$ cat config.mk
export PLATFORM = asap7
export DESIGN_NAME = instr_queue
export DESIGN_NICKNAME = d
export VERILOG_FILES = /design/src/rtl/riscv_pkg.sv /design/src/rtl/instr_queue_mem.sv /design/src/rtl/instr_queue.sv
export SDC_FILE = /design/constraint.sdc
export NUM_CORES = 1
export LEC_CHECK = 0
export BUFFER_PORTS_ARGS = -buffer_cell BUFx4_ASAP7_75t_R
export CELL_PAD_IN_SITES_DETAIL_PLACEMENT = 0
export CELL_PAD_IN_SITES_GLOBAL_PLACEMENT = 2
export CORE_ASPECT_RATIO = 1.5
export CORE_UTILIZATION = 43
export CORNER = TC
export DETAILED_ROUTE_END_ITERATION = 6
export GPL_TIMING_DRIVEN = 0
export PLACE_DENSITY = 0.92
export RECOVER_POWER = 100
export SYNTH_ARGS = -nofsm -noshare
export SYNTH_HDL_FRONTEND = slang
export SYNTH_SLANG_ARGS = --single-unit
$ cat constraint.sdc
# times in ps, capacitances in fF
create_clock -name clk -period 648 [get_ports clk]
set_clock_uncertainty 20 [all_clocks]
set_input_delay 129.6 -clock clk [delete_from_list [all_inputs] [get_ports clk]]
set_output_delay 129.6 -clock clk [all_outputs]
set_load 0.5 [all_outputs]
$ cat src/rtl/riscv_pkg.sv
// Shared instruction-path types for the fetch -> dispatch boundary.
package riscv_pkg;

  localparam int INSTR_W = 32;
  localparam int PC_W    = 32;

  typedef struct packed {
    logic [PC_W-1:0]    pc;
    logic [INSTR_W-1:0] instr;
  } iq_entry_t;

endpackage

$ cat src/rtl/instr_queue_mem.sv
// Entry storage for the instruction queue: one synchronous write port and one
// asynchronous read port. Contents are never cleared, only overwritten.
module instr_queue_mem
  import riscv_pkg::*;
#(
  parameter int DEPTH = 4,
  parameter int W     = $bits(iq_entry_t),
  localparam int AW   = $clog2(DEPTH)
) (
  input  logic          clk,
  input  logic          we,
  input  logic [AW-1:0] waddr,
  input  logic [W-1:0]  wdata,
  input  logic [AW-1:0] raddr,
  output logic [W-1:0]  rdata
);

  logic [W-1:0] mem [DEPTH];

  always_ff @(posedge clk) begin
    if (we) mem[waddr] <= wdata;
  end

  assign rdata = mem[raddr];

endmodule

$ cat src/rtl/instr_queue.sv
// Circular FWFT queue between fetch and dispatch with single-cycle flush.
// Pointers carry an extra wrap bit so full and empty are distinguishable.
module instr_queue #(
  parameter int DEPTH  = 4,
  parameter int DATA_W = riscv_pkg::INSTR_W,
  parameter int PC_W   = riscv_pkg::PC_W
) (
  input  logic                     clk,
  input  logic                     rst,
  input  logic                     wr_en,
  input  logic [DATA_W-1:0]        wr_instr,
  input  logic [PC_W-1:0]          wr_pc,
  output logic                     full,
  input  logic                     rd_en,
  output logic [DATA_W-1:0]        rd_instr,
  output logic [PC_W-1:0]          rd_pc,
  output logic                     empty,
  input  logic                     flush,
  output logic [$clog2(DEPTH):0]   count
);

  localparam int AW = $clog2(DEPTH);
  localparam int EW = PC_W + DATA_W;

  logic [AW:0]   wr_ptr;
  logic [AW:0]   rd_ptr;
  logic          push;
  logic          pop;
  logic          mem_we;
  logic [EW-1:0] head;

  assign empty = (wr_ptr == rd_ptr);
  assign full  = (wr_ptr[AW-1:0] == rd_ptr[AW-1:0]) && (wr_ptr[AW] != rd_ptr[AW]);
  assign count = wr_ptr - rd_ptr;

  // full/empty come from registered pointers only, so a pop never frees a slot
  // for a push in the same cycle.
  assign push   = wr_en && !full;
  assign pop    = rd_en && !empty;
  assign mem_we = push && !flush && !rst;

  always_ff @(posedge clk) begin
    if (rst || flush) begin
      wr_ptr <= '0;
      rd_ptr <= '0;
    end else begin
      if (push) wr_ptr <= wr_ptr + 1'b1;
      if (pop)  rd_ptr <= rd_ptr + 1'b1;
    end
  end

  instr_queue_mem #(
    .DEPTH (DEPTH),
    .W     (EW)
  ) u_mem (
    .clk   (clk),
    .we    (mem_we),
    .waddr (wr_ptr[AW-1:0]),
    .wdata ({wr_pc, wr_instr}),
    .raddr (rd_ptr[AW-1:0]),
    .rdata (head)
  );

  assign rd_instr = empty ? '0 : head[DATA_W-1:0];
  assign rd_pc    = empty ? '0 : head[EW-1:DATA_W];

endmodule

# --- Yosys cells after proc, flatten, opt, wreduce, memory -nomap -nowiden ---
# Memories as Yosys holds them, arrays and structs flattened. A register that Yosys moved wholly into a read port is not among the register bits.
# Cells that the tools add are included.
totals:
  ff_bits: 6
  ram_bits: 256
  inputBits: 69
  output_inout_bits: 69
  wordCells: 25
  mem_count: 1
classes:
  addsub: 3
  n_eq_ne: 3
  mux: 6
  n_reduce_logical: 10
memory_table:
  columns: ["name", "depth", "width", "rd", "rd_clocked_by_memory_dff", "write_ports", "line", "source"]
  rows:
  - ["u_mem.mem", 4, 64, 1, 1, 1, "instr_queue_mem.sv:18", "logic [W-1:0] mem [DEPTH];"]
op_table:
  columns: ["operator", "n"]
  rows:
  - ["$mux W32", 2]
  - ["$add A3 B1 Y3 const B", 2]
  - ["$logic_and A1 B1 Y1", 5]
  - ["$logic_not A1 Y1", 4]
  - ["$mux W2", 2]
  - ["$eq A3 B3 Y1", 1]
  - ["$sub A3 B3 Y3", 1]
  - ["$eq A2 B2 Y1", 1]
  - ["$mux W1", 2]
  - ["$logic_or A1 B1 Y1", 1]
  - ["$ne A1 B1 Y1", 1]

# --- Longest topological paths before layout ---
# Gate-level depths: netlist of the first run.
logic_depth:
  depth_word: 8
  ltp_mapped: 9
  depth_no_buf: 6

# --- By module ---
# From an unflattened synthesis of the first run, not the netlist that was laid out.
hier_totals:
  cells_unflattened: 1546
  hier_area_um2: 190.838
by_module_without_submodules:
  columns: ["mod", "instances", "cells_each", "area_each_um2", "seq_area_each_um2"]
  rows:
  - ["instr_queue_mem", 1, 1421, 176.622, 74.650]
  - ["instr_queue", 1, 125, 14.216, 1.750]

# --- Least setup slack after synthesis of the first run ---
# OpenSTA, ideal clock, no wires.
synth_timing:
  kind: "register -> output"
  startpoint: "register wr_ptr[0]"
  endpoint: "output rd_instr[0]"
  t_arrival_ps: 221.7
  t_required_ps: 498.4
  setup_slack_ps: 276.7
  stages_incl_launch_ff: 8
  path_buffers: 3
  cell_sequence: "DFFHQNx1 BUFx6f XNOR2x1 INVx2 OR3x1 BUFx2 BUFx2 OA21x2"
synth_between:
  elab_chain_len: 2
synth_lines:
  columns: ["item", "line", "source"]
  rows:
  - ["from (decl)", "instr_queue.sv:25", "logic [AW:0] wr_ptr;"]
  - ["from (signal assigned)", "instr_queue.sv:47", "if (push) wr_ptr <= wr_ptr + 1'b1;"]
  - ["$eq A3 B3 Y1", "instr_queue.sv:32", "assign empty = (wr_ptr == rd_ptr);"]
  - ["$mux W32", "instr_queue.sv:64", "assign rd_instr = empty ? '0 : head[DATA_W-1:0];"]
  - ["to (decl)", "instr_queue.sv:15", "output logic [DATA_W-1:0] rd_instr,"]
# Every way passes these cells.

# --- Final worst setup path of the first run ---
layout_timing:
  startpoint: "register wr_ptr[0]"
  endpoint: "output rd_instr[1]"
# Same word-level chain as after synthesis.

==> flow_metrics.tcl, run 1 <==
set metrics [dict create \
    outcome "complete, no violations" \
    ys_ff_latch 264 \
    finish.utilization_pct 48.7 \
    wl_per_cell_um 2.48 \
    power.share.clock_pct 27.9 \
    setup_slack_ps 97.0 \
    critPathMaxStageDelay_ps 50 \
    synth_simple_gate_area_share_pct 10.1 \
    die_w_um 19.1 \
    period_share_pct 85.0 \
    cp.arrival_ps 401 \
    internal-power_uw 946 \
    ff2ff_setup_slack_ps 265 \
    r2r-end "u_mem.mem[0][35]" \
    via_per_inst 7.40 \
    relSlewSlack_pct 64.9 \
    r2r.worst_path.cells 9 \
    wl_m3_mm 2.30 \
    gp_congestion 0.556 \
    maxSlewViolCount 0 \
    numCtsBuffers 15 \
    p_total_uw 1260 \
    path_buf_inv 5 \
    hold_viol_final 0 \
    final_common_cell "DFFHQNx1" \
    worstSetupEndpoint "rd_instr[1]" \
    drc 0 \
    dp.cells 1797 \
    synth_comb_area_leader "compound AO/OA/AOI/OAI gates" \
    cts_setup_buffers 0 \
    power.density_mw_per_mm2 5980 \
    initial_core_util_pct 43.8 \
    path_cells "BUFx2 -> XNOR2x1 -> INVx1 -> OR3x1 -> BUFx2 -> BUFx2 -> OA21x2 -> BUFx4" \
    switching_share_pct 25.0 \
    crit_start "wr_ptr[0]" \
    netlist_area_um2 189 \
    wl_m2_mm 1.75 \
    syn_avg_cell_area_um2 0.129 \
    cts-root-buf "BUFx8" \
    drtIter0Drc 206 \
    dieArea_um2 530 \
    rsz0062_at_grt "no" \
    grtUsageTotal_pct 10.2 \
    layout-drive-gt1-share_pct 40.8 \
    top_usage_layer "M2" \
    routed_wl_mm 4.52 \
    synthesis.nets 1542 \
    min_period_ps 551 \
    p_leak_uw 0.207 \
    use_m4_pct 1.95 \
    synth_cells 1472 \
    first_pass_iters 4 \
    path_max_fanout 10 \
    worstMarginPinSlew_ps 112 \
    cp_common_cell "BUFx2" \
    comb_power_share_pct 19.8 \
    grt_pass1_wl_mm 6.76 \
    dp_worst_setup_slack_ps 208 \
    start_kind "flip-flop" \
    cpLargestDelayFamily "buffers and inverters" \
    antenna_left 0 \
    final_cell_mix "DFFHQNx1, INVx1, AOI21x1" \
    die_h_um 27.7 \
    yosysWarningCount 1 \
    hp-start "u_mem.mem[3][5]" \
    portBuffers 137 \
    crit_type "flip-flop to primary output" \
    routed-via-count 13500 \
    vdd_ir_drop_max_v 0.00206 \
    switchingPower_uw 316 \
    routed-wl-m4_um 365 \
    cts_hold_buf 0 \
    ys_seq_area_share_pct 40.6 \
    dpl.hpwl_mm 3.27 \
    grt_max_degree 26 \
    crit_required_ps 498 \
    yosys.area_share.adder_pct 0.108 \
    antenna_cells 0 \
    final_nets 1696 \
    netlist-cell-type-count 27 \
    clk_latency_ps 87 \
    area_growth_pct 11.4 \
    core_um2 433 \
    crit_cells 8 \
    clkTransAtPathRegs_ps 18 \
    min_path_type "flip-flop to flip-flop" \
    cp_slowest_cell "DFFHQNx1" \
    p_seq_share_pct 52.4 \
    maxCapViolCount 0 \
    synth_compound_area_share_pct 36.8 \
    cts_buffer_depth 3 \
    htree_levels 1 \
    tns_ps 0 \
    instances_no_fill 1822 \
    n_fill_cell 2325 \
    globalRouteOverflowTotal 0 \
    ios 138 \
    grt_pass1_vias 12400 \
    cts.sinks 264 \
    setup_viol 0 \
    cts_tree "done" \
    grt_use_m2_pct 22.9 \
    synthXorXnorAreaFrac_pct 0.431 \
    row_count 94 \
    cts-resized-gates 0 \
    cp-end-kind "primary output" \
    fmax_mhz 1820 \
    r2r_start "wr_ptr[0]" \
    grt_util_m3_pct 22.3 \
]
[per-stage QoR]
stage	area [um^2]	hold slack, ps
2_1_floorplan	189	46.1
3_3_place_gp	209	47.2
3_5_place_dp	209	47.4
4_1_cts	215	47.5
5_1_grt	211	48.0
6_report	211	47.1
[logic make-up (layout without fill, tap and decap cells)]
kind of cell    Yosys count  in the layout
compound gates          651            651
flops                   264            264
xor+xnor                  5              5
simple gates            216            216
fa+ha+maj                 1              1
buf+inv                 335            497
[state kept, by name, indices dropped and copies added, names as in the netlist, named ones only]
name       flops
wr_ptr         3
rd_ptr         3
u_mem.mem    256
[worst min-delay path: stages, from the launching register on]
cell,delay [ps]
DFFHQNx1,54
AOI21x1,10
AO21x1,18
[cell usage after synthesis]
cell type	number	area, um^2
AO21x2	100	10.2
NAND2x1	132	11.5
AND2x2	2	0.175
AND4x1	2	0.204
BUFx12f	16	4.20
AND2x4	3	0.437
XOR2x2	2	0.321
BUFx4f	3	0.350
OR2x2	1	0.0875
FAx1	1	0.204
OAI21x1	2	0.233
BUFx6f	7	1.02
OA211x2	130	15.2
AOI21x1	192	22.4
XNOR2x1	1	0.175
OA21x2	133	13.6
AO21x1	94	8.22
BUFx3	25	2.19
DFFHQNx1	264	77.0
OR3x1	68	5.95
BUFx2	81	5.90
XNOR2x2	2	0.321
INVx2	2	0.117
NOR2x1	3	0.262
INVx1	201	8.79
OR5x1	1	0.117
AND3x1	4	0.350
[metal layers]
metal,part of all wire (%),up-vias
M7,0,-
M6,0,0
M5,2.3,0
M4,8.1,85
M3,51,598
M2,39,7552
M1,-,5252
[power by group through the flow]
stage / Clock, uW / Sequential, uW / Combinational, uW
floorplan: 0 / 673 / 201
global placement: 0 / 677 / 248
detailed placement: 0 / 678 / 250
CTS: 355 / 662 / 252
global route: 367 / 665 / 264
finish: 352 / 661 / 250
[cell type report]
type / instances / area [um^2] / area share (%)
Tap cell: 188 / 5.48 / 2.60
Inverter: 203 / 8.88 / 4.21
Buffer: 132 / 10.0 / 4.75
Multi-Input combinational cell: 873 / 89.8 / 42.6
Clock buffer: 23 / 5.63 / 2.67
Timing Repair Buffer: 137 / 14.0 / 6.63
Sequential cell: 264 / 77.0 / 36.5
Clock inverter: 2 / 0.219 / 0.104
[worst min path at each step]
| stage | end | cells after the start | slack [ps] |
|---|---|---|---|
| 2_1_floorplan | u_mem.mem[2][60] | 2 | 46 |
| 3_3_place_gp | u_mem.mem[3][20] | 2 | 47 |
| 3_5_place_dp | u_mem.mem[3][18] | 2 | 47 |
| 4_1_cts | u_mem.mem[3][18] | 2 | 48 |
| 5_1_grt | u_mem.mem[0][45] | 2 | 48 |
| 6_report | u_mem.mem[3][5] | 2 | 47 |
No activity file was read; power rests on OpenSTA's default activity.
==> inputs of run 2 (changes only) <==
--- a/config.mk
+++ b/config.mk
@@ -8,7 +8,7 @@
 export BUFFER_PORTS_ARGS = -buffer_cell BUFx4_ASAP7_75t_R
 export CELL_PAD_IN_SITES_DETAIL_PLACEMENT = 0
 export CELL_PAD_IN_SITES_GLOBAL_PLACEMENT = 2
-export CORE_ASPECT_RATIO = 1.5
+export CORE_ASPECT_RATIO = 0.8
 export CORE_UTILIZATION = 43
 export CORNER = TC
 export DETAILED_ROUTE_END_ITERATION = 6
==> flow_metrics.tcl, run 2 (synthesized netlist as in run 1, its figures left out) <==
set metrics [dict create \
    outcome "complete, no violations" \
    wl_m2_mm 1.95 \
    maxSlewViolCount 0 \
    cts_tree "done" \
    largest_reg_flops 256 \
    final_cell_mix "DFFHQNx1, INVx1, AOI21x1" \
    rsz0062_at_grt "no" \
    globalRouteOverflowTotal 0 \
    dpl.hpwl_mm 3.20 \
    fmax_mhz 1830 \
    layout-drive-gt1-share_pct 40.9 \
    clk_latency_ps 86 \
    vdd_ir_drop_max_v 0.00220 \
    whs_ps 47.1 \
    gp_congestion 0.562 \
    initial_core_util_pct 43.4 \
    via_per_inst 7.66 \
    wl_m3_mm 2.02 \
    wl_per_cell_um 2.50 \
    area_growth_pct 11.0 \
    setup_viol 0 \
    final_nets 1697 \
    cts.sinks 264 \
    path_max_fanout 10 \
    grt_pass1_vias 12200 \
    routed-wl-m4_um 351 \
    cts-resized-gates 0 \
    die_w_um 25.5 \
    crit_required_ps 498 \
    die_h_um 20.8 \
    start_kind "flip-flop" \
    numCtsBuffers 16 \
    routed_wl_mm 4.44 \
    clkTransAtPathRegs_ps 17 \
    p_total_uw 1280 \
    maxCapViolCount 0 \
    cp-end-kind "primary output" \
    min_period_ps 546 \
    antenna_cells 0 \
    min_path_type "flip-flop to flip-flop" \
    hold_viol_final 0 \
    antenna_left 0 \
    placed_cell_area_um2 208 \
    cp.arrival_ps 396 \
    worstMarginPinSlew_ps 94.3 \
    ios 138 \
    drc 0 \
    grt_max_degree 23 \
    crit_type "flip-flop to primary output" \
    reg_top3 "u_mem.mem x256, rd_ptr x3, wr_ptr x3" \
    relSlewSlack_pct 70.5 \
    core_um2 437 \
    cts_hold_buf 0 \
    cts_buffer_depth 3 \
    period_share_pct 84.2 \
    first_pass_iters 4 \
    final_common_cell "DFFHQNx1" \
    drtIter0Drc 242 \
    row_count 69 \
    top_register "u_mem.mem" \
    portBuffers 137 \
    htree_levels 1 \
    cts_setup_buffers 0 \
    cts-root-buf "BUFx8" \
    grtUsageTotal_pct 9.99 \
    dieArea_um2 529 \
    routed-via-count 13600 \
    grt_pass1_wl_mm 6.74 \
    final_cell_area_um2 210 \
    tns_ps 0 \
    p_leak_uw 0.209 \
    power.density_mw_per_mm2 6110 \
]
run 2: worst max-delay path, stage by stage (launching register included):
cell and delay, ps:
DFFHQNx1 50, BUFx2 33, XNOR2x1 26, INVx1 21
OR3x1 39, BUFx2 40, BUFx2 42, OA21x2 28
BUFx4 26
run 2: path summary, 6_finish.rpt:
check	slack (ps)	depth (start not counted)	startpoint	end
max	102	8	wr_ptr[0]	rd_pc[10]
min	47	2	u_mem.mem[3][20]	u_mem.mem[3][20]
max reg2reg	261	9	wr_ptr[0]	u_mem.mem[2][59]
min reg2reg	47	2	u_mem.mem[3][20]	u_mem.mem[3][20]
run 2: report_power, final:
group	internal [uW]	switching, uW
logic	161	89.5
clock network	201	171
registers	604	56.8
run 2: final cells by class:
type / count / area, um^2
multi-input combinational: 873 / 89.8
inverter: 203 / 8.88
tap: 138 / 4.02
clock buffer: 26 / 6.30
sequential: 264 / 77.0
fill: 2333 / 226
clock inverter: 1 / 0.0729
timing repair buffer: 137 / 14.0
buffer: 132 / 10.2
run 2: per-layer routing:
metal  share of wire [%]  global-route usage (%)
M2                    44                    26.0
M3                    45                    19.1
M4                   7.9                    1.79
M5                   2.8                    1.70
M6                     0                       0
M7                     0                       0
run 2: metrics by stage:
stage	worst slack, ps	util [%]	std cells
after floorplan	277	-	1472
after global placement	212	47.5	1747
after detailed placement	212	47.5	1747
after CTS	116	49.0	1774
after global routing	87.0	48.2	1774
final	102	48.2	1774
==> inputs of run 3 (changes only) <==
--- a/config.mk
+++ b/config.mk
@@ -9,11 +9,11 @@
 export CELL_PAD_IN_SITES_DETAIL_PLACEMENT = 0
 export CELL_PAD_IN_SITES_GLOBAL_PLACEMENT = 2
 export CORE_ASPECT_RATIO = 0.8
-export CORE_UTILIZATION = 43
+export CORE_UTILIZATION = 36
 export CORNER = TC
 export DETAILED_ROUTE_END_ITERATION = 6
 export GPL_TIMING_DRIVEN = 0
-export PLACE_DENSITY = 0.92
+export PLACE_DENSITY = 0.83
 export RECOVER_POWER = 100
 export SYNTH_ARGS = -nofsm -noshare
 export SYNTH_HDL_FRONTEND = slang
==> constraint.sdc (replaced) <==
# times in ps, capacitances in fF
create_clock -name clk -period 490 [get_ports clk]
set_clock_uncertainty 20 [all_clocks]
set_input_delay 98 -clock clk [delete_from_list [all_inputs] [get_ports clk]]
set_output_delay 98 -clock clk [all_outputs]
set_load 0.5 [all_outputs]
==> flow_metrics.tcl, run 3 (synthesized netlist as in run 1, its figures left out) <==
set metrics [dict create \
    outcome "complete, no violations" \
    globalRouteOverflowTotal 0 \
    vdd_ir_drop_max_v 0.00276 \
    cts_setup_buffers 0 \
    p_leak_uw 0.210 \
    grt_use_m2_pct 23.2 \
    grt_util_m3_pct 16.8 \
    clkTransAtPathRegs_ps 18 \
    top_usage_layer "M2" \
    dieArea_um2 623 \
    r2r.worst_path.cells 9 \
    use_m4_pct 1.58 \
    dpl.hpwl_mm 3.36 \
    final_cell_mix "DFFHQNx1, INVx1, AOI21x1" \
    drc 0 \
    comb_power_share_pct 19.4 \
    htree_levels 1 \
    first_pass_iters 4 \
    area_growth_pct 12.0 \
    routed-via-count 13500 \
    cts-root-buf "BUFx8" \
    die_w_um 27.7 \
    final_nets 1698 \
    gp_congestion 0.544 \
    min_path_type "primary input to flip-flop" \
    core_um2 518 \
    layout-drive-gt1-share_pct 41.0 \
    path_max_fanout 10 \
    power.density_mw_per_mm2 8100 \
    p_seq_share_pct 50.9 \
    initial_core_util_pct 36.6 \
    holdPathStages 2 \
    grtUsageTotal_pct 8.81 \
    hold_viol_final 0 \
    period_share_pct 97.8 \
    path_cells "BUFx2 -> BUFx2 -> BUFx2 -> NAND2x1 -> OA211x2 -> OA21x2 -> BUFx4" \
    start_kind "flip-flop" \
    setup_viol 0 \
    row_count 75 \
    cts_buffer_depth 3 \
    cts.sinks 264 \
    top_register "u_mem.mem" \
    numCtsBuffers 17 \
    cp-end-kind "primary output" \
    die_h_um 22.5 \
    min_period_ps 479 \
    crit_required_ps 372 \
    fmax_mhz 2090 \
    switchingPower_uw 431 \
    switching_share_pct 25.1 \
    reg_top3 "u_mem.mem x256, rd_ptr x3, wr_ptr x3" \
    wl_per_cell_um 2.56 \
    rsz0062_at_grt "yes" \
    cp_slowest_cell "BUFx2" \
    p_total_uw 1720 \
    cts_tree "done" \
    ios 138 \
    power.share.clock_pct 29.7 \
    clk_latency_ps 86 \
    drtIter0Drc 225 \
    internal-power_uw 1290 \
    portBuffers 137 \
    antenna_cells 0 \
    grt_pass1_wl_mm 6.89 \
    whs_ps 21.9 \
    routed_wl_mm 4.67 \
    maxCapViolCount 0 \
    grt_max_degree 23 \
    critPathMaxStageDelay_ps 53 \
    relSlewSlack_pct 69.8 \
    maxSlewViolCount 0 \
    worstMarginPinSlew_ps 96.7 \
    largest_reg_flops 256 \
    crit_type "flip-flop to primary output" \
    cp.arrival_ps 361 \
    grt_pass1_vias 12200 \
    antenna_left 0 \
    finish.utilization_pct 41.0 \
    via_per_inst 7.40 \
    final_common_cell "DFFHQNx1" \
    cp_common_cell "BUFx2" \
]
[run 3: changes by cell type in the layout (fill, tap and decap cells not counted), sizes merged]
cell	change
BUF	-1
INV	+3
[run 3: repair_timing]
action                                  CTS  global route
hold buffers                              0             0
gates resized for setup                   3            10
endpoints found under the setup margin   50            52
pin swaps                                 0             0
[run 3: final timing paths]
check / startpoint / to / slack, ps
max: flip-flop / rd_pc[24] / 11
min: wr_instr[10] / u_mem.mem[3][10] / 22
max reg2reg: wr_ptr[0] / u_mem.mem[0][35] / 121
min reg2reg: u_mem.mem[3][11] / u_mem.mem[3][11] / 47
[run 3: area by class of cell]
type | count | area (um^2)
fill | 2693 | 306
multi-input combinational | 873 | 89.8
sequential | 264 | 77.0
timing repair buffer | 137 | 14.0
buffer | 132 | 10.3
inverter | 203 | 8.89
clock buffer | 25 | 6.36
tap | 188 | 5.48
clock inverter | 4 | 0.408
[run 3: metal layers]
metal,routed length [um],vias to the layer above
M2,2110,7525
M3,2110,622
M4,330,111
M7,0,-
M1,-,5258
M6,0,0
M5,110,0
[run 3: critical path: cells and delay by family, from the launching register on]
kind	cells	cell delay [ps]
AOI/OAI and AO/OA	2	61
and+or+nand+nor	1	14
buffers and inverters	4	143
DFF	1	49
[run 3: power groups by stage]
stage                     combinational, uW  clock, uW  sequential (uW)
after floorplan                         266          0              890
after global placement                  331          0              895
final                                   333        511              875
after global routing                    352        534              881
after CTS                               335        517              877
after detailed placement                333          0              897
[run 3: stage by stage]
step                TNS, ps  cells  cell area [um^2]  setup WS, ps
detailed placement        0   1797               209          85.5
global placement          0   1797               209          83.9
floorplan                 0   1472               189           150
CTS                       0   1826               216          1.27
finish                    0   1826               212          10.8
global route         -0.356   1826               212        -0.348
